$ cat config.mk
export PLATFORM = asap7
export DESIGN_NAME = serial_sub32
export DESIGN_NICKNAME = d
export VERILOG_FILES = /design/src/rtl/alu_pkg.sv /design/src/rtl/sub4.sv /design/src/rtl/serial_sub32.sv
export SDC_FILE = /design/constraint.sdc
export NUM_CORES = 1
export LEC_CHECK = 0
export ABC_AREA = 1
export BUFFER_PORTS_ARGS = -buffer_cell BUFx4_ASAP7_75t_R
export CORE_MARGIN = 1
export CORE_UTILIZATION = 54
export CORNER = WC
export CTS_CLUSTER_SIZE = 8
export DETAILED_ROUTE_END_ITERATION = 10
export PLACE_DENSITY = 0.78
export SETUP_SLACK_MARGIN = 15.0
export SYNTH_ARGS = -nofsm -noshare
export SYNTH_HDL_FRONTEND = slang
export SYNTH_HIERARCHICAL = 1
export SYNTH_MINIMUM_KEEP_SIZE = 0
export SYNTH_SLANG_ARGS = --single-unit
$ cat constraint.sdc
# times in ps, capacitances in fF
create_clock -name clk -period 1357 [get_ports clk]
set_input_delay 135.7 -clock clk [delete_from_list [all_inputs] [get_ports clk]]
set_output_delay 135.7 -clock clk [all_outputs]
set_load 1 [all_outputs]
$ cat src/rtl/alu_pkg.sv
// Shared ALU definitions: datapath width, per-cycle slice width and the
// sequencing states used by the multi-cycle arithmetic blocks.
package alu_pkg;

    localparam int ALU_WIDTH = 32;
    localparam int SLICE_W   = 4;
    localparam int NIBBLES   = ALU_WIDTH / SLICE_W;

    typedef enum logic [1:0] {
        IDLE = 2'd0,
        RUN  = 2'd1,
        DONE = 2'd2
    } state_t;

endpackage

$ cat src/rtl/sub4.sv
// 4-bit ripple-borrow subtractor: {bout, d} = a - b - bin.
// Ports:
//   a, b  : 4-bit minuend / subtrahend
//   bin   : borrow-in
//   d     : 4-bit difference
//   bout  : borrow-out (1 when a < b + bin)
module sub4 (
    input  logic [3:0] a,
    input  logic [3:0] b,
    input  logic       bin,
    output logic [3:0] d,
    output logic       bout
);

    logic [4:0] br;

    // Four full-subtractor cells chained through br.
    always_comb begin
        br    = '0;
        d     = '0;
        br[0] = bin;
        for (int unsigned i = 0; i < 4; i++) begin
            d[i]    = a[i] ^ b[i] ^ br[i];
            br[i+1] = (~a[i] & b[i]) | (~(a[i] ^ b[i]) & br[i]);
        end
        bout = br[4];
    end

endmodule

$ cat src/rtl/serial_sub32.sv
// Multi-cycle subtractor: computes a - b - bin one 4-bit nibble per cycle,
// least-significant nibble first, and reports unsigned borrow, zero, signed
// overflow and signed less-than flags under a start/busy/done handshake.
// Ports:
//   clk, rst         : clock, synchronous active-high reset
//   start            : request, accepted in IDLE or DONE
//   a, b, bin        : operands and borrow-in, latched on accepted start
//   busy             : nibbles being processed
//   done             : one-cycle pulse, result valid
//   diff             : a - b - bin modulo 2^WIDTH
//   bout, zero, ovf, lt : borrow, diff==0, signed overflow, signed a<b
module serial_sub32
    import alu_pkg::*;
#(
    parameter int WIDTH = ALU_WIDTH,
    parameter int SLICE = SLICE_W
) (
    input  logic             clk,
    input  logic             rst,
    input  logic             start,
    input  logic [WIDTH-1:0] a,
    input  logic [WIDTH-1:0] b,
    input  logic             bin,
    output logic             busy,
    output logic             done,
    output logic [WIDTH-1:0] diff,
    output logic             bout,
    output logic             zero,
    output logic             ovf,
    output logic             lt
);

    localparam int NIB = WIDTH / SLICE;
    localparam int KW  = (NIB > 1) ? $clog2(NIB) : 1;
    localparam logic [KW-1:0] K_LAST = KW'(NIB - 1);

    state_t            state, state_nxt;
    logic [KW-1:0]     k;
    logic [WIDTH-1:0]  a_r, b_r;
    logic              brw;
    logic              accept;
    logic              last;

    logic [SLICE-1:0]  s_a, s_b, s_d;
    logic              s_bout;
    logic [WIDTH-1:0]  diff_nxt;
    logic              ovf_nxt;

    // ---------------- FSM ----------------
    always_ff @(posedge clk) begin
        if (rst) state <= IDLE;
        else     state <= state_nxt;
    end

    always_comb begin
        state_nxt = state;
        accept    = 1'b0;
        last      = 1'b0;
        busy      = 1'b0;
        done      = 1'b0;
        case (state)
            IDLE: begin
                if (start) begin
                    accept    = 1'b1;
                    state_nxt = RUN;
                end
            end
            RUN: begin
                busy = 1'b1;
                if (k == K_LAST) begin
                    last      = 1'b1;
                    state_nxt = DONE;
                end
            end
            DONE: begin
                done = 1'b1;
                if (start) begin
                    accept    = 1'b1;
                    state_nxt = RUN;
                end else begin
                    state_nxt = IDLE;
                end
            end
            default: state_nxt = IDLE;
        endcase
    end

    // ---------------- Datapath ----------------
    assign s_a = a_r[int'(k)*SLICE +: SLICE];
    assign s_b = b_r[int'(k)*SLICE +: SLICE];

    sub4 u_sub4 (
        .a    (s_a),
        .b    (s_b),
        .bin  (brw),
        .d    (s_d),
        .bout (s_bout)
    );

    // Flags are derived from the diff value including the nibble written
    // this cycle, so they register together with the last nibble.
    always_comb begin
        diff_nxt                         = diff;
        diff_nxt[int'(k)*SLICE +: SLICE] = s_d;
        ovf_nxt = (a_r[WIDTH-1] != b_r[WIDTH-1]) &&
                  (diff_nxt[WIDTH-1] != a_r[WIDTH-1]);
    end

    always_ff @(posedge clk) begin
        if (rst) begin
            k    <= '0;
            a_r  <= '0;
            b_r  <= '0;
            brw  <= 1'b0;
            diff <= '0;
            bout <= 1'b0;
            zero <= 1'b0;
            ovf  <= 1'b0;
            lt   <= 1'b0;
        end else if (accept) begin
            k    <= '0;
            a_r  <= a;
            b_r  <= b;
            brw  <= bin;
            diff <= '0;
            bout <= 1'b0;
            zero <= 1'b0;
            ovf  <= 1'b0;
            lt   <= 1'b0;
        end else if (state == RUN) begin
            diff <= diff_nxt;
            brw  <= s_bout;
            k    <= k + 1'b1;
            if (last) begin
                bout <= s_bout;
                zero <= (diff_nxt == '0);
                ovf  <= ovf_nxt;
                lt   <= diff_nxt[WIDTH-1] ^ ovf_nxt;
            end
        end
    end

endmodule

### After elaboration in Yosys (flattened, before gate mapping)

Index checks and enable logic that the tools add are counted.

* flip-flop bits (word level): 106
* logic and storage cells: 73

* add/subtract/negate cells: 2
* equality and inequality tests: 7
* shift-type cells: 4
* multiplexer cells: 13
* bitwise operators: 29
* reduce and logical (&&, ||, !) cells: 8

Operators with widths (number)
* variable part select 32 x 6 -> 4 bit: 2
* negation 5 -> 33 bit: 1
* variable shift 4 x 33 -> 32 bit (first input constant): 1
* variable part select 4 x 33 -> 32 bit: 1
* bitwise mux 32 bit: 1
* zero test 32 bit: 1
* 2-to-1 mux 1 bit: 9
* XOR 1 bit: 9
* AND 1 bit: 8
* inverter 1 bit: 8
* case mux 2 bit (3 select lines): 1
* 2-to-1 mux 2 bit: 2
* inequality test 2 bit (second input constant): 2
* bitwise OR 1 bit: 4
* AND reduction 2 bit: 2
* OR reduction 2 bit: 2
* adder 3 x 1 -> 3 bit (second input constant): 1
* equality test 3 bit (second input constant): 1
* equality test 2 x 1 -> 1 bit (second input constant): 1
* equality test 2 bit (second input constant): 1
* zero test 2 bit: 1
* inequality test 1 bit: 2
* nonzero test 2 bit: 1
* logical AND 1 bit: 1

### Depth between registers and ports, before layout

Gate-level depths: netlist of run 1.

* depth after elaboration: 15
* mapped depth: 22
* depth with buffers taken out: 20

### Cells and area by module

The synthesis of run 1 kept the hierarchy.

By module, submodules not included
* serial_sub32: times used 1, cells each 653, area each 82.508 um^2, seq. area each 30.910 um^2
* sub4: times used 1, cells each 12, area each 1.400 um^2, seq. area each 0.000 um^2

### Least setup slack after synthesis of run 1

No wires, ideal clock.

* kind: register to register
* from: register k[1]
* to: register zero
* setup time: 10.3 ps
* arrival time: 908.4 ps
* slack: 438.4 ps
* cell stages (with the launch flop): 22
* period minus slack after synthesis: 918.6 ps
* cells stage by stage: DFFHQNx1 -> BUFx12f -> INVx2 -> NOR2x1 -> BUFx2 -> AO22x1 -> OA21x2 -> AO21x1 -> FAx1 -> INVx3 -> FAx1 -> INVx3 -> FAx1 -> INVx3 -> FAx1 -> INVx2 -> NAND3x2 -> OAI21x1 -> NAND3x1 -> NOR2x1 -> NAND2x1 -> OAI21x1

* cells in the longest elaborated chain, start to end: 13
* elaborated cells between the ends (all ways): 34
* classes of those cells: add/sub: 1; eq/ne: 1; shift: 4; mux: 3; bitwise: 23; reduce/logical: 2

RTL lines
* from (decl): RTL line serial_sub32.sv:38 `logic [KW-1:0] k;`
* from (signal assigned): RTL line serial_sub32.sv:133 `k <= k + 1'b1;`
* variable part select 32 x 6 -> 4 bit (*): RTL line serial_sub32.sv:90 `assign s_b = b_r[int'(k)*SLICE +: SLICE];`
* named net s_b[0]: RTL line serial_sub32.sv:44 `logic [SLICE-1:0] s_a, s_b, s_d;`
* XOR 1 bit: RTL line sub4.sv:24 `br[i+1] = (~a[i] & b[i]) | (~(a[i] ^ b[i]) & br[i]);`
* inverter 1 bit: RTL line sub4.sv:24
* AND 1 bit: RTL line sub4.sv:24
* bitwise OR 1 bit (*): RTL line sub4.sv:24
* AND 1 bit (*): RTL line sub4.sv:24
* bitwise OR 1 bit (*): RTL line sub4.sv:24
* AND 1 bit (*): RTL line sub4.sv:24
* bitwise OR 1 bit (*): RTL line sub4.sv:24
* XOR 1 bit (*): RTL line sub4.sv:23 `d[i] = a[i] ^ b[i] ^ br[i];`
* named net s_d[3]: RTL line serial_sub32.sv:44
* variable part select 4 x 33 -> 32 bit (*): RTL line serial_sub32.sv:104 `diff_nxt[int'(k)*SLICE +: SLICE] = s_d;`
* bitwise mux 32 bit (*): RTL line serial_sub32.sv:104
* zero test 32 bit (*): RTL line serial_sub32.sv:136 `zero <= (diff_nxt == '0);`
* to (signal assigned): RTL line serial_sub32.sv:136
* to (decl): RTL line serial_sub32.sv:28 `output logic zero,`

The timed path passes the listed nets; every way through them passes the cells marked *.
A chain may end at the register's enable or synchronous reset.

### Worst setup path after layout of run 1

* from: register k[0]
* to: register lt

* cells in the longest elaborated chain, start to end: 15
* elaborated cells between the ends (all ways): 36
* classes of those cells: add/sub: 1; eq/ne: 2; shift: 4; mux: 3; bitwise: 24; reduce/logical: 2

RTL lines
* variable part select 32 x 6 -> 4 bit (*): RTL line serial_sub32.sv:90
* named net s_b[0]: RTL line serial_sub32.sv:44
* XOR 1 bit: RTL line sub4.sv:24
* inverter 1 bit: RTL line sub4.sv:24
* AND 1 bit: RTL line sub4.sv:24
* bitwise OR 1 bit (*): RTL line sub4.sv:24
* AND 1 bit (*): RTL line sub4.sv:24
* bitwise OR 1 bit (*): RTL line sub4.sv:24
* AND 1 bit (*): RTL line sub4.sv:24
* bitwise OR 1 bit (*): RTL line sub4.sv:24
* XOR 1 bit (*): RTL line sub4.sv:23
* named net s_d[3]: RTL line serial_sub32.sv:44
* variable part select 4 x 33 -> 32 bit (*): RTL line serial_sub32.sv:104
* bitwise mux 32 bit (*): RTL line serial_sub32.sv:104
* inequality test 1 bit: RTL line serial_sub32.sv:106 `(diff_nxt[WIDTH-1] != a_r[WIDTH-1]);`
* logical AND 1 bit: RTL line serial_sub32.sv:105 `ovf_nxt = (a_r[WIDTH-1] != b_r[WIDTH-1]) &&`
* XOR 1 bit (*): RTL line serial_sub32.sv:138 `lt <= diff_nxt[WIDTH-1] ^ ovf_nxt;`
* to (signal assigned): RTL line serial_sub32.sv:138
* to (decl): RTL line serial_sub32.sv:30 `output logic lt`

Marks and branches as above.

==> results by group, run 1 <==
Place
  • Total half-perimeter wirelength after legalization and detailed placement: 1.18 mm
  • IO Port Bufs: 105
  • Cell count after placement: 789
  • Routability congestion estimate from global placement: 0.532

Final layout
  • Fraction of layout cells with a size suffix above 1: 45.5%
  • Ant. Diodes: 0
  • Post-route insts no fill: 805
  • Number of nets in the final layout: 782
  • Post-layout util: 61.6%
  • Synth-to-Final Area Change: 10.8%

Yosys
  • Arithmetic-cell share of the synthesized area counting full adders, half adders and majority gates: 0.973%
  • Sequential-to-total area share from yosys stat: 36.8%
  • Compound-cell area share of the yosys netlist: 36.1%
  • Cell type with the largest total area after synthesis: DFFHQNx1_ASAP7_75t_R
  • Cell Area, Synth: 83.9 um2
  • Area share of the largest cell type after synthesis: 36.8%
  • Area fraction in and, or, nand and nor cells after synthesis: 12.8%
  • Synthesized netlist cell count: 665
  • Number of synthesized register bits: 106
  • Net count after synthesis: 737
  • Most used flip-flop cell after synthesis: DFFHQNx1_ASAP7_75t_R
  • Main combinational cell family by area after synthesis: compound AO/OA/AOI/OAI gates
  • Proportion of synthesized flip-flops having asynchronous set or reset: 0%
  • Synthesis Warnings: 33
  • Average instance area after synthesis: 0.126 um2
  • Main area contributors after synthesis: DFFHQNx1_ASAP7_75t_R 37%, OA21x2_ASAP7_75t_R 17%, OAI21x1_ASAP7_75t_R 6.8%
  • XOR/XNOR Fraction of Synth Area: 0%
  • Number of library cell types mapped by synthesis: 30

Worst setup path
  • FF-to-FF Start: k[0]
  • Setup slack of the most critical reg-to-reg path: 223 ps
  • Endpoint kind of the worst setup timing path: flip-flop
  • Critical path data arrival time: 1210 ps
  • Maximum net fanout on the critical path: 16
  • Worst Reg-to-Reg Cells: 18
  • Type of the worst setup path: flip-flop to flip-flop
  • Startpoint type of the worst setup path: flip-flop
  • Worst r2r dst: lt
  • Worst Path Required: 1433 ps

Min path
  • Worst Hold End: b_r[30]
  • Type of the worst min-delay path: primary input to flip-flop
  • Hold Path Stages: 2
  • Worst Min Path Start: b[30]

Floorplan
  • Die height: 14.5 um
  • Floorplan row count: 45
  • Core box area: 151 um2
  • Initial Utilization: 55.6%
  • Width of the die: 14.5 um
  • Die area: 209 um2
  • Io pins: 106

Detailed routing
  • Remaining routing DRC violations: 0
  • Post-detailed-route count of antenna-violating nets: 0
  • Initial DRT Pass Iterations: 4
  • Via-to-Cell Ratio: 7.19
  • DRT Wirelength: 1.65 mm
  • Average wire length per cell after detail routing: 2.05 um
  • Drt first-iter violations: 158
  • Total number of vias: 5786

Timing
  • Fraction of the cycle the final worst path needs: 83.6%
  • Number of endpoints failing setup at the final stage: 0
  • Total negative slack: 0 ps
  • Slew at the pin with the worst max-slew slack: 295 ps
  • Clock Skew: 9.20 ps
  • Upper clock frequency limit: 882 MHz
  • Final count of hold timing violations: 0
  • Min cycle time layout: 1134 ps
  • Setup repair after global routing missed its margin: false
  • Relative slew margins: 7.70%
  • Number of pins with negative max-slew slack in the final report: 0

GRT
  • Pin count of the biggest net entering global routing: 96
  • Wire length of the first global-routing pass: 2.63 mm
  • Total routing usage reported by global routing: 9.75%
  • Global route overflow: 0
  • Number of global-route vias before repair: 5509

Clock tree
  • TritonCTS clock tree: built
  • Setup bufs post-CTS: 0
  • Clock Latency Late Sink: 100 ps
  • Clock buffers created by TritonCTS: 9
  • Post-CTS Resized: 0
  • # H-tree levels: 3
  • Deepest clock path buffer count: 2
  • Count of hold buffers inserted by post-cts repair: 0
  • Clock transition at the registers of the reported paths: 49 ps
  • Buffer cell driving the clock tree root: BUFx4_ASAP7_75t_R
  • Sinks on the clock net: 106

Flow run
  • Max-cap violation count: 0

Outcome
  • Result of the run: finished, final reports clean

Power and ir drop
  • Worst supply voltage drop on vdd: 0.718 mV
  • Power density of the placed cells: 1790 nW/um2
  • Leakage component of the power: 1.21 uW
-- sequential cells by signal (all words and copies together) (netlist names) --
register,flops
brw,1
diff,32
b_r,32
a_r,32
state,2
k,3
bout,1
lt,1
ovf,1
zero,1
-- critical path: stages, from the launching register on --
cell and delay (ps):
DFFHQNx1_ASAP7_75t_R 143, NAND2x1_ASAP7_75t_R 139, INVx2_ASAP7_75t_R 90, AO22x1_ASAP7_75t_R 61, OA21x2_ASAP7_75t_R 37, AO21x1_ASAP7_75t_R 41, FAx1_ASAP7_75t_R 51, INVx3_ASAP7_75t_R 20
FAx1_ASAP7_75t_R 46, INVx3_ASAP7_75t_R 20, FAx1_ASAP7_75t_R 47, INVx3_ASAP7_75t_R 20, FAx1_ASAP7_75t_R 150, INVx2_ASAP7_75t_R 84, NAND3x2_ASAP7_75t_R 26, OAI21x1_ASAP7_75t_R 32
AND3x1_ASAP7_75t_R 53, NOR2x1_ASAP7_75t_R 23, AOI21x1_ASAP7_75t_R 23
-- worst max-delay path by stage --
stage	startpoint	end	slack [ps]	cells after the start
after floorplan	k[1]	zero	438	21
after global placement	k[0]	zero	262	19
after global routing	k[0]	lt	182	18
final	k[0]	lt	223	18
after detailed placement	k[0]	ovf	236	18
after CTS	k[0]	lt	225	18
-- through the flow --
stage	area (um2)	hold WS (ps)	total power, uW	worst slack, ps
after floorplan	83.9	95.0	122	438
after global placement	91.2	97.9	130	262
after detailed placement	91.2	98.2	131	236
after CTS	93.0	87.6	167	225
after global routing	93.0	81.6	171	182
final	93.0	90.0	167	223
-- synthesized netlist by cell type, types with 5 or more instances --
library cell and n:
DFFHQNx1_ASAP7_75t_R 106, AO221x1_ASAP7_75t_R 8, AOI21x1_ASAP7_75t_R 5, INVx3_ASAP7_75t_R 9, OAI21x1_ASAP7_75t_R 49, OA211x2_ASAP7_75t_R 30
BUFx6f_ASAP7_75t_R 5, OAI22x1_ASAP7_75t_R 16, BUFx2_ASAP7_75t_R 64, NAND3x1_ASAP7_75t_R 9, NAND2x1_ASAP7_75t_R 57, AO22x1_ASAP7_75t_R 8
AO21x1_ASAP7_75t_R 20, OA21x2_ASAP7_75t_R 138, INVx1_ASAP7_75t_R 80, NOR2x1_ASAP7_75t_R 24, INVx2_ASAP7_75t_R 6
-- final cells by class --
cell class,count,area (um2)
timing repair buffer,110,11.2
inverter,96,4.62
fill,828,57.9
multi-input combinational,387,41.8
clock buffer,10,1.04
sequential,106,30.9
tap,90,2.62
clock inverter,6,0.802
-- logic make-up (layout without fill, tap and decap cells) --
family / Yosys count / after routing
AOI/OAI and AO/OA: 275 / 275
adders and majority gates: 4 / 4
buffers and inverters: 172 / 222
DFF: 106 / 106
and+or+nand+nor: 108 / 108
-- where the power goes --
part | switching (uW) | internal [uW] | total [uW]
clock | 25.9 | 12.8 | 38.7
sequential | 2.83 | 78.8 | 81.9
combinational | 24.3 | 20.9 | 46.1
total | 53.0 | 112 | 167
-- per-layer routing --
| layer | vias up | routed length [um] | track usage (%) |
|---|---|---|---|
| M4 | 55 | 149 | 2.75 |
| M7 | - | 0 | 0 |
| M6 | 0 | 0 | 0 |
| M1 | 2270 | - | - |
| M3 | 320 | 802 | 19.4 |
| M2 | 3141 | 646 | 22.3 |
| M5 | 0 | 53 | 2.95 |
-- cells in the final DEF, fill, tap and decap left out --
master / instances
AO21x1_ASAP7_75t_R: 20
NAND2x1_ASAP7_75t_R: 57
OAI22x1_ASAP7_75t_R: 16
INVx2_ASAP7_75t_R: 8
BUFx4f_ASAP7_75t_R: 1
OA21x2_ASAP7_75t_R: 138
OAI21x1_ASAP7_75t_R: 49
OA211x2_ASAP7_75t_R: 30
INVx6_ASAP7_75t_R: 2
NAND2x2_ASAP7_75t_R: 4
AO221x1_ASAP7_75t_R: 8
AOI21x1_ASAP7_75t_R: 5
CKINVDCx5p33_ASAP7_75t_R: 1
DFFHQNx1_ASAP7_75t_R: 105
INVx1_ASAP7_75t_R: 78
DFFHQNx2_ASAP7_75t_R: 1
NAND3x2_ASAP7_75t_R: 1
AND2x2_ASAP7_75t_R: 4
AO22x1_ASAP7_75t_R: 8
BUFx4_ASAP7_75t_R: 114
INVx4_ASAP7_75t_R: 1
FAx1_ASAP7_75t_R: 4
INVx5_ASAP7_75t_R: 1
BUFx6f_ASAP7_75t_R: 1
AO32x1_ASAP7_75t_R: 1
INVx3_ASAP7_75t_R: 11
OR3x1_ASAP7_75t_R: 2
NOR2x2_ASAP7_75t_R: 3
NAND3x1_ASAP7_75t_R: 9
BUFx2_ASAP7_75t_R: 4
AND3x1_ASAP7_75t_R: 4
NOR2x1_ASAP7_75t_R: 24
Power figures use the tool's default switching activity.
==> run 2: changes to the inputs <==
--- a/config.mk
+++ b/config.mk
@@ -5,14 +5,14 @@
 export SDC_FILE = /design/constraint.sdc
 export NUM_CORES = 1
 export LEC_CHECK = 0
-export ABC_AREA = 1
+export ABC_AREA = 0
 export BUFFER_PORTS_ARGS = -buffer_cell BUFx4_ASAP7_75t_R
 export CORE_MARGIN = 1
-export CORE_UTILIZATION = 54
+export CORE_UTILIZATION = 52
 export CORNER = WC
 export CTS_CLUSTER_SIZE = 8
 export DETAILED_ROUTE_END_ITERATION = 10
-export PLACE_DENSITY = 0.78
+export PLACE_DENSITY = 0.79
 export SETUP_SLACK_MARGIN = 15.0
 export SYNTH_ARGS = -nofsm -noshare
 export SYNTH_HDL_FRONTEND = slang
==> constraint.sdc (replaced) <==
# times in ps, capacitances in fF
create_clock -name clk -period 995 [get_ports clk]
set_input_delay 99.5 -clock clk [delete_from_list [all_inputs] [get_ports clk]]
set_output_delay 99.5 -clock clk [all_outputs]
set_load 1 [all_outputs]
==> results by group, run 2 <==
Outcome
  • Result of the run: finished, final reports clean

Worst setup path
  • Maximum net fanout on the critical path: 22 (+6)
  • Critical path data arrival time: 1022 ps (-188 ps)
  • Cell-by-cell listing of the critical path: INVx2 > BUFx3 > AO21x1 > OA222x2 > NOR2x1 > AO21x1 > INVx3 > FAx1 > INVx3 > FAx1 > INVx3 > FAx1 > INVx3 > FAx1 > BUFx3 > NOR2x1 > AND4x1 > OA221x2 > AND4x1 > AND5x1 > AO32x1
  • Cell type of the slowest stage on the worst timing path: DFFHQNx2_ASAP7_75t_R
  • Startpoint type of the worst setup path: flip-flop
  • Highest cell delay on the worst timing path: 109 ps (-41 ps)
  • Endpoint kind of the worst setup timing path: flip-flop
  • Worst Path Required: 1071 ps (-362 ps)
  • Type of the worst setup path: flip-flop to flip-flop

Yosys
  • Proportion of synthesized flip-flops having asynchronous set or reset: 0% (unchanged)
  • Most used flip-flop cell after synthesis: DFFHQNx1_ASAP7_75t_R
  • Cell type with the largest total area after synthesis: DFFHQNx1_ASAP7_75t_R
  • Most common cell in the synthesized netlist: BUFx2_ASAP7_75t_R
  • Sequential-to-total area share from yosys stat: 37.3% (+0.47 points)
  • Synthesis Warnings: 33 (unchanged)
  • Number of library cell types mapped by synthesis: 33 (+10%)
  • Synthesized netlist cell count: 676 (+1.7%)
  • Main area contributors after synthesis: DFFHQNx1_ASAP7_75t_R 37%, OA211x2_ASAP7_75t_R 14%, BUFx2_ASAP7_75t_R 11%
  • Average instance area after synthesis: 0.123 um2 (-2.9%)
  • Top post-synthesis cells by count: 130 x BUFx2_ASAP7_75t_R, 106 x DFFHQNx1_ASAP7_75t_R, 99 x OA211x2_ASAP7_75t_R, 86 x NAND2x1_ASAP7_75t_R, 48 x INVx1_ASAP7_75t_R
  • Cell Area, Synth: 82.8 um2 (-1.3%)
  • Area share of the largest cell type after synthesis: 37.3% (+0.47 points)
  • Net count after synthesis: 748 (+1.5%)
  • Number of synthesized register bits: 106 (unchanged)

GRT
  • Total routing usage reported by global routing: 9.39% (-0.36 points)
  • Wire length of the first global-routing pass: 2.60 mm (-1.4%)
  • M3 usage in global routing: 19.4% (-0.087 points)
  • GR M2 Demand/Resource: 20.5% (-1.9 points)
  • Most utilized layer in the global route result: M2
  • Global route overflow: 0 (unchanged)
  • M4 global-route usage: 3.28% (+0.52 points)
  • Pin count of the biggest net entering global routing: 89 (-7.3%)
  • Number of global-route vias before repair: 5390 (-2.2%)

Power and ir drop
  • Switching part of the total power: 28.6% (-3.2 points)
  • Cell internal pwr: 155 uW (+38%)
  • Gate power share: 25.3% (-2.3 points)
  • Worst supply voltage drop on vdd: 0.802 mV (+12%)
  • Power density of the placed cells: 2440 nW/um2 (+36%)
  • Clock power frac: 23.5% (+0.3 points)
  • Leakage component of the power: 1.17 uW (-2.9%)
  • Net switching component of the power: 62.3 uW (+18%)
  • Part of the total power dissipated in sequential elements: 51.2% (+2.1 points)
  • Final Power: 218 uW (+31%)

Floorplan
  • Core box area: 156 um2 (+3.6%)
  • Width of the die: 14.6 um (+1.1%)
  • Io pins: 106 (unchanged)
  • Die area: 214 um2 (+2.2%)
  • Die height: 14.6 um (+1.1%)
  • Floorplan row count: 46 (+2.2%)
  • Initial Utilization: 53.0% (-2.6 points)

Clock tree
  • Buffer cell driving the clock tree root: BUFx4_ASAP7_75t_R
  • Clock transition at the registers of the reported paths: 46 ps (-3 ps)
  • Count of hold buffers inserted by post-cts repair: 0 (unchanged)
  • Clock buffers created by TritonCTS: 9 (unchanged)
  • Sinks on the clock net: 106 (unchanged)
  • # H-tree levels: 3 (unchanged)
  • Clock Latency Late Sink: 99 ps (about the same)
  • TritonCTS clock tree: built
  • Deepest clock path buffer count: 2 (unchanged)

Timing
  • Fraction of the cycle the final worst path needs: 95.1% (+12 points)
  • Setup repair after global routing missed its margin: false
  • Number of pins with negative max-slew slack in the final report: 0 (unchanged)
  • Total negative slack: 0 ps (unchanged)
  • Final count of hold timing violations: 0 (unchanged)
  • Min cycle time layout: 946 ps (-188 ps)
  • Clock Skew: 8.57 ps (-0.623 ps)
  • Relative slew margins: 14.9% (+7.2 points)
  • Slew at the pin with the worst max-slew slack: 272 ps (-23.0 ps)
  • Setup WS post-layout: 48.7 ps (-174 ps)
  • Number of endpoints failing setup at the final stage: 0 (unchanged)
  • Upper clock frequency limit: 1060 MHz (+20%)

Final layout
  • Synth-to-Final Area Change: 7.94%
  • Number of nets in the final layout: 746 (-4.6%)
  • Largest regs: a_r: 32 flops, b_r: 32 flops, diff: 32 flops
  • Post-route standard cell area excluding fillers: 89.4 um2 (-3.8%)
  • Leading cell type in the layout, fill and taps excluded: BUFx4_ASAP7_75t_R
  • Commonest cells after routing, fill and taps aside: 114 x BUFx4_ASAP7_75t_R, 104 x DFFHQNx1_ASAP7_75t_R, 99 x OA211x2_ASAP7_75t_R, 85 x NAND2x1_ASAP7_75t_R, 47 x INVx1_ASAP7_75t_R
  • Fraction of layout cells with a size suffix above 1: 48.2% (+2.7 points)
  • Ant. Diodes: 0 (unchanged)

Place
  • IO Port Bufs: 105 (unchanged)
  • Placement Cell Area: 86.9 um2 (-4.6%)
  • Pre-CTS setup slack: 18.8 ps (-217 ps)
  • Total half-perimeter wirelength after legalization and detailed placement: 1.22 mm (+2.9%)
  • Routability congestion estimate from global placement: 0.584 (+9.8%)

Detailed routing
  • Drt first-iter violations: 160 (+1.3%)
  • Post-detailed-route count of antenna-violating nets: 0 (unchanged)
  • Via-to-Cell Ratio: 7.28 (+1.3%)
  • Remaining routing DRC violations: 0 (unchanged)
  • Total number of vias: 5616 (-2.9%)
  • DRT Wirelength: 1.62 mm (-1.7%)
  • Average wire length per cell after detail routing: 2.11 um (+2.6%)
  • Initial DRT Pass Iterations: 4 (unchanged)

Flow run
  • Max-cap violation count: 0 (unchanged)

Min path
  • Type of the worst min-delay path: primary input to flip-flop
[run 2: changes by cell type after synthesis, moves of 16 or more]
cell	previous run	this run
AO21x1_ASAP7_75t_R	20	44
NAND2x1_ASAP7_75t_R	57	86
INVx1_ASAP7_75t_R	80	48
OAI22x1_ASAP7_75t_R	16	0
OAI21x1_ASAP7_75t_R	49	3
BUFx2_ASAP7_75t_R	64	130
AND2x2_ASAP7_75t_R	4	32
OA21x2_ASAP7_75t_R	138	16
OA211x2_ASAP7_75t_R	30	99
[run 2: routing by layer]
layer | wire, um | up-vias | part of all wire (%)
M1 | - | 2211 | -
M2 | 600 | 2990 | 37
M3 | 824 | 344 | 51
M4 | 147 | 71 | 9.1
M5 | 50 | 0 | 3.1
M6 | 0 | 0 | 0
M7 | 0 | - | 0
[run 2: path summary, 6_finish.rpt]
path         slack, ps      from       end  cells past startpoint
max                 49      k[1]      zero                     21
min                 22       rst  state[0]                      2
max reg2reg         49      k[1]      zero                     21
min reg2reg         93  diff[24]  diff[24]                      1
[run 2: cell type report]
cell class                 count  area [um2]
fill                         806        66.8
multi-input combinational    371        38.6
sequential                   106        30.9
timing repair buffer         128        12.5
inverter                      58        2.81
tap                           92        2.68
clock buffer                  13        1.34
clock inverter                 3       0.467
[run 2: power by group through the flow]
stage	sequential, uW	combinational, uW	clock, uW
6_report	112	55.1	51.3
5_1_grt	112	57.6	54.2
4_1_cts	112	54.4	51.7
3_5_place_dp	116	53.6	0
3_3_place_gp	116	52.8	0
2_1_floorplan	115	47.8	0
[run 2: kinds of logic (layout without fill, tap and decap cells)]
kind of cell | count (synthesis) | count (layout) | share of synthesized area, %
buf+inv | 199 | 202 | 16.1
compound gates | 196 | 196 | 27.1
simple gates | 170 | 170 | 18.3
flops | 106 | 106 | 37.3
fa+ha+maj | 5 | 5 | 1.14
[run 2: critical path: cells and delay by family, from the launching register on]
| family | cells | cell delay (ps) |
|---|---|---|
| adder cells (fa/ha/maj) | 4 | 219 |
| buffers and inverters | 7 | 200 |
| AO/OA/AOI/OAI | 5 | 197 |
| AND/OR/NAND/NOR | 5 | 196 |
| flip-flops | 1 | 109 |
[run 2: stage by stage]
step                hold WS (ps)  util [%]  instances
floorplan                   87.2         -        676
global placement            92.4      55.6        748
detailed placement          92.4      55.6        748
CTS                         19.7      56.8        765
global route                15.9      57.2        771
finish                      21.6      57.2        771
[run 2: timing repair]
item,CTS,global route
setup buffers,1,6
setup endpoints to repair,1,1
resized for setup,0,2
pin swaps,1,0
gates cloned,0,0
==> run 3: changes to the inputs <==
--- a/config.mk
+++ b/config.mk
@@ -10,8 +10,10 @@
 export CORE_MARGIN = 1
 export CORE_UTILIZATION = 52
 export CORNER = WC
+export CTS_BUF_LIST = BUFx16f_ASAP7_75t_R
 export CTS_CLUSTER_SIZE = 8
 export DETAILED_ROUTE_END_ITERATION = 10
+export GPL_TIMING_DRIVEN = 0
 export PLACE_DENSITY = 0.79
 export SETUP_SLACK_MARGIN = 15.0
 export SYNTH_ARGS = -nofsm -noshare
==> results by group, run 3 (synthesized netlist as in run 2, its figures left out) <==
Detailed routing
  • Drt first-iter violations: 160 (unchanged)
  • Post-detailed-route count of antenna-violating nets: 0 (unchanged)
  • Initial DRT Pass Iterations: 4 (unchanged)
  • Via-to-Cell Ratio: 7.08 (-2.8%)
  • Average wire length per cell after detail routing: 2.06 um (-2.3%)
  • Total number of vias: 6413 (+14%)
  • Remaining routing DRC violations: 0 (unchanged)
  • DRT Wirelength: 1.86 mm (+15%)

Floorplan
  • Die height: 14.6 um (unchanged)
  • Die area: 214 um2 (unchanged)
  • Floorplan row count: 46 (unchanged)
  • Io pins: 106 (unchanged)
  • Width of the die: 14.6 um (unchanged)
  • Core box area: 156 um2 (unchanged)
  • Initial Utilization: 53.0% (unchanged)

Flow run
  • Max-cap violation count: 0 (unchanged)

Final layout
  • Ant. Diodes: 0 (unchanged)
  • Leading cell type in the layout, fill and taps excluded: BUFx2_ASAP7_75t_R
  • Synth-to-Final Area Change: 23.2%
  • Largest regs: a_r: 32 flops, b_r: 32 flops, diff: 32 flops
  • Post-route standard cell area excluding fillers: 102 um2 (+14%)
  • Number of nets in the final layout: 881 (+18%)
  • Commonest cells after routing, fill and taps aside: 140 x BUFx2_ASAP7_75t_R, 106 x DFFHQNx1_ASAP7_75t_R, 105 x BUFx4_ASAP7_75t_R, 99 x OA211x2_ASAP7_75t_R, 83 x NAND2x1_ASAP7_75t_R
  • Fraction of layout cells with a size suffix above 1: 56.8% (+8.6 points)
  • Post-layout util: 65.3% (+8.1 points)

Worst setup path
  • Worst Path Required: 1040 ps (-31 ps)
  • Dominant delay contributor by cell family on the critical path: buffers and inverters
  • Endpoint kind of the worst setup timing path: flip-flop
  • Cell type of the slowest stage on the worst timing path: OR5x1_ASAP7_75t_R
  • Critical path data arrival time: 976 ps (-46 ps)
  • Maximum net fanout on the critical path: 10 (-55%)
  • Highest cell delay on the worst timing path: 79 ps (-30 ps)
  • Startpoint type of the worst setup path: flip-flop
  • Worst Path Buf+Inv: 7 (unchanged)
  • Worst path depth: 20 (-4.8%)
  • Cell repeated most along the worst path: FAx1_ASAP7_75t_R
  • Worst Reg-to-Reg Cells: 20 (-4.8%)
  • Cell-by-cell listing of the critical path: BUFx4f > BUFx3 > BUFx4f > OA21x2 > OA21x2 > OA21x2 > NOR2x2 > FAx1 > INVx3 > FAx1 > INVx3 > FAx1 > INVx3 > FAx1 > BUFx3 > OR5x1 > OAI21x1 > AND5x1 > AND5x1 > AO32x1
  • Type of the worst setup path: flip-flop to flip-flop

GRT
  • Number of global-route vias before repair: 6040 (+12%)
  • Total routing usage reported by global routing: 10.8% (+1.4 points)
  • Pin count of the biggest net entering global routing: 17 (-81%)
  • Global route overflow: 0 (unchanged)
  • Wire length of the first global-routing pass: 2.91 mm (+12%)

Clock tree
  • Buffer cell driving the clock tree root: BUFx16f_ASAP7_75t_R
  • Sinks on the clock net: 106 (unchanged)
  • Deepest clock path buffer count: 2 (unchanged)
  • Clock buffers created by TritonCTS: 9 (unchanged)
  • Clock transition at the registers of the reported paths: 19 ps (-27 ps)
  • Clock Latency Late Sink: 70 ps (-29 ps)
  • Count of hold buffers inserted by post-cts repair: 0 (unchanged)
  • TritonCTS clock tree: built
  • # H-tree levels: 3 (unchanged)

Timing
  • Setup WS post-layout: 63.2 ps (+14.5 ps)
  • Final count of hold timing violations: 0 (unchanged)
  • Fraction of the cycle the final worst path needs: 93.7% (-1.5 points)
  • Slew at the pin with the worst max-slew slack: 157 ps (-116 ps)
  • Min cycle time layout: 932 ps (-14.5 ps)
  • Relative slew margins: 51.1% (+36 points)
  • Clock Skew: 7.20 ps (-1.37 ps)
  • Upper clock frequency limit: 1070 MHz (+1.6%)
  • Setup repair after global routing missed its margin: false
  • Worst hold slack: 58.4 ps (+36.8 ps)
  • Number of pins with negative max-slew slack in the final report: 0 (unchanged)
  • Number of endpoints failing setup at the final stage: 0 (unchanged)

Power and ir drop
  • Worst supply voltage drop on vdd: 1.10 mV (+37%)
  • Final Power: 272 uW (+25%)
  • Power density of the placed cells: 2660 nW/um2 (+9.1%)
  • Leakage component of the power: 1.47 uW (+26%)

Place
  • IO Port Bufs: 105 (unchanged)
  • Placement Cell Area: 96.4 um2 (+11%)
  • Routability congestion estimate from global placement: 0.557 (-4.7%)
  • Pre-CTS setup slack: -71.4 ps (-90.2 ps)
  • Total half-perimeter wirelength after legalization and detailed placement: 1.41 mm (+16%)

Min path
  • Type of the worst min-delay path: primary input to flip-flop
  • Hold Path Stages: 2 (unchanged)

Outcome
  • Result of the run: finished, final reports clean
[run 3: metal layers]
layer	vias to the layer above	GRT usage (%)	routed length (um)
M1	2481	-	-
M7	-	0	0
M6	0	0	0
M2	3446	22.9	655
M4	74	2.90	182
M3	412	22.5	951
M5	0	3.80	74
[run 3: timing repair]
item                       in CTS  in global routing
resized for setup              12                 16
setup buffers                   6                 10
pin swaps                       5                  9
setup endpoints to repair       2                  1
cloned                          0                  0
[run 3: stage by stage]
step,TNS (ps),std cells
finish,0,906
detailed placement,-71.4,875
floorplan,0,676
CTS,0,897
global route,0,906
global placement,-136,873
[run 3: report_power, final]
part / switching (uW) / internal (uW)
registers: 4.61 / 108
clock network: 38.2 / 55.2
logic: 29.3 / 34.9
[run 3: worst reg2reg max path: stages, from the launching register on]
cell                  delay [ps]
DFFHQNx1_ASAP7_75t_R          77
BUFx4f_ASAP7_75t_R            39
BUFx3_ASAP7_75t_R             46
BUFx4f_ASAP7_75t_R            45
OA21x2_ASAP7_75t_R            37
OA21x2_ASAP7_75t_R            31
OA21x2_ASAP7_75t_R            36
NOR2x2_ASAP7_75t_R            18
FAx1_ASAP7_75t_R              49
INVx3_ASAP7_75t_R             20
FAx1_ASAP7_75t_R              46
INVx3_ASAP7_75t_R             20
FAx1_ASAP7_75t_R              45
INVx3_ASAP7_75t_R             20
FAx1_ASAP7_75t_R              77
BUFx3_ASAP7_75t_R             42
OR5x1_ASAP7_75t_R             80
OAI21x1_ASAP7_75t_R           17
AND5x1_ASAP7_75t_R            62
AND5x1_ASAP7_75t_R            58
AO32x1_ASAP7_75t_R            42
[run 3: layout make-up]
cell class / count / area [um2]
flip-flops and latches: 106 / 30.9
clock buffers: 10 / 3.21
plain buffers: 140 / 11.2
well taps: 92 / 2.68
inverters: 58 / 2.86
repair buffers: 123 / 12.1
fillers: 812 / 54.2
clock inverters: 6 / 0.365
multi-input cells: 371 / 38.8
[run 3: final timing paths]
kind	slack [ps]	end	from
worst min register to register	92	diff[24]	diff[24]
worst max-delay path	63	zero	k[2]
worst max register to register	63	zero	k[2]
worst min-delay path	58	state[0]	rst
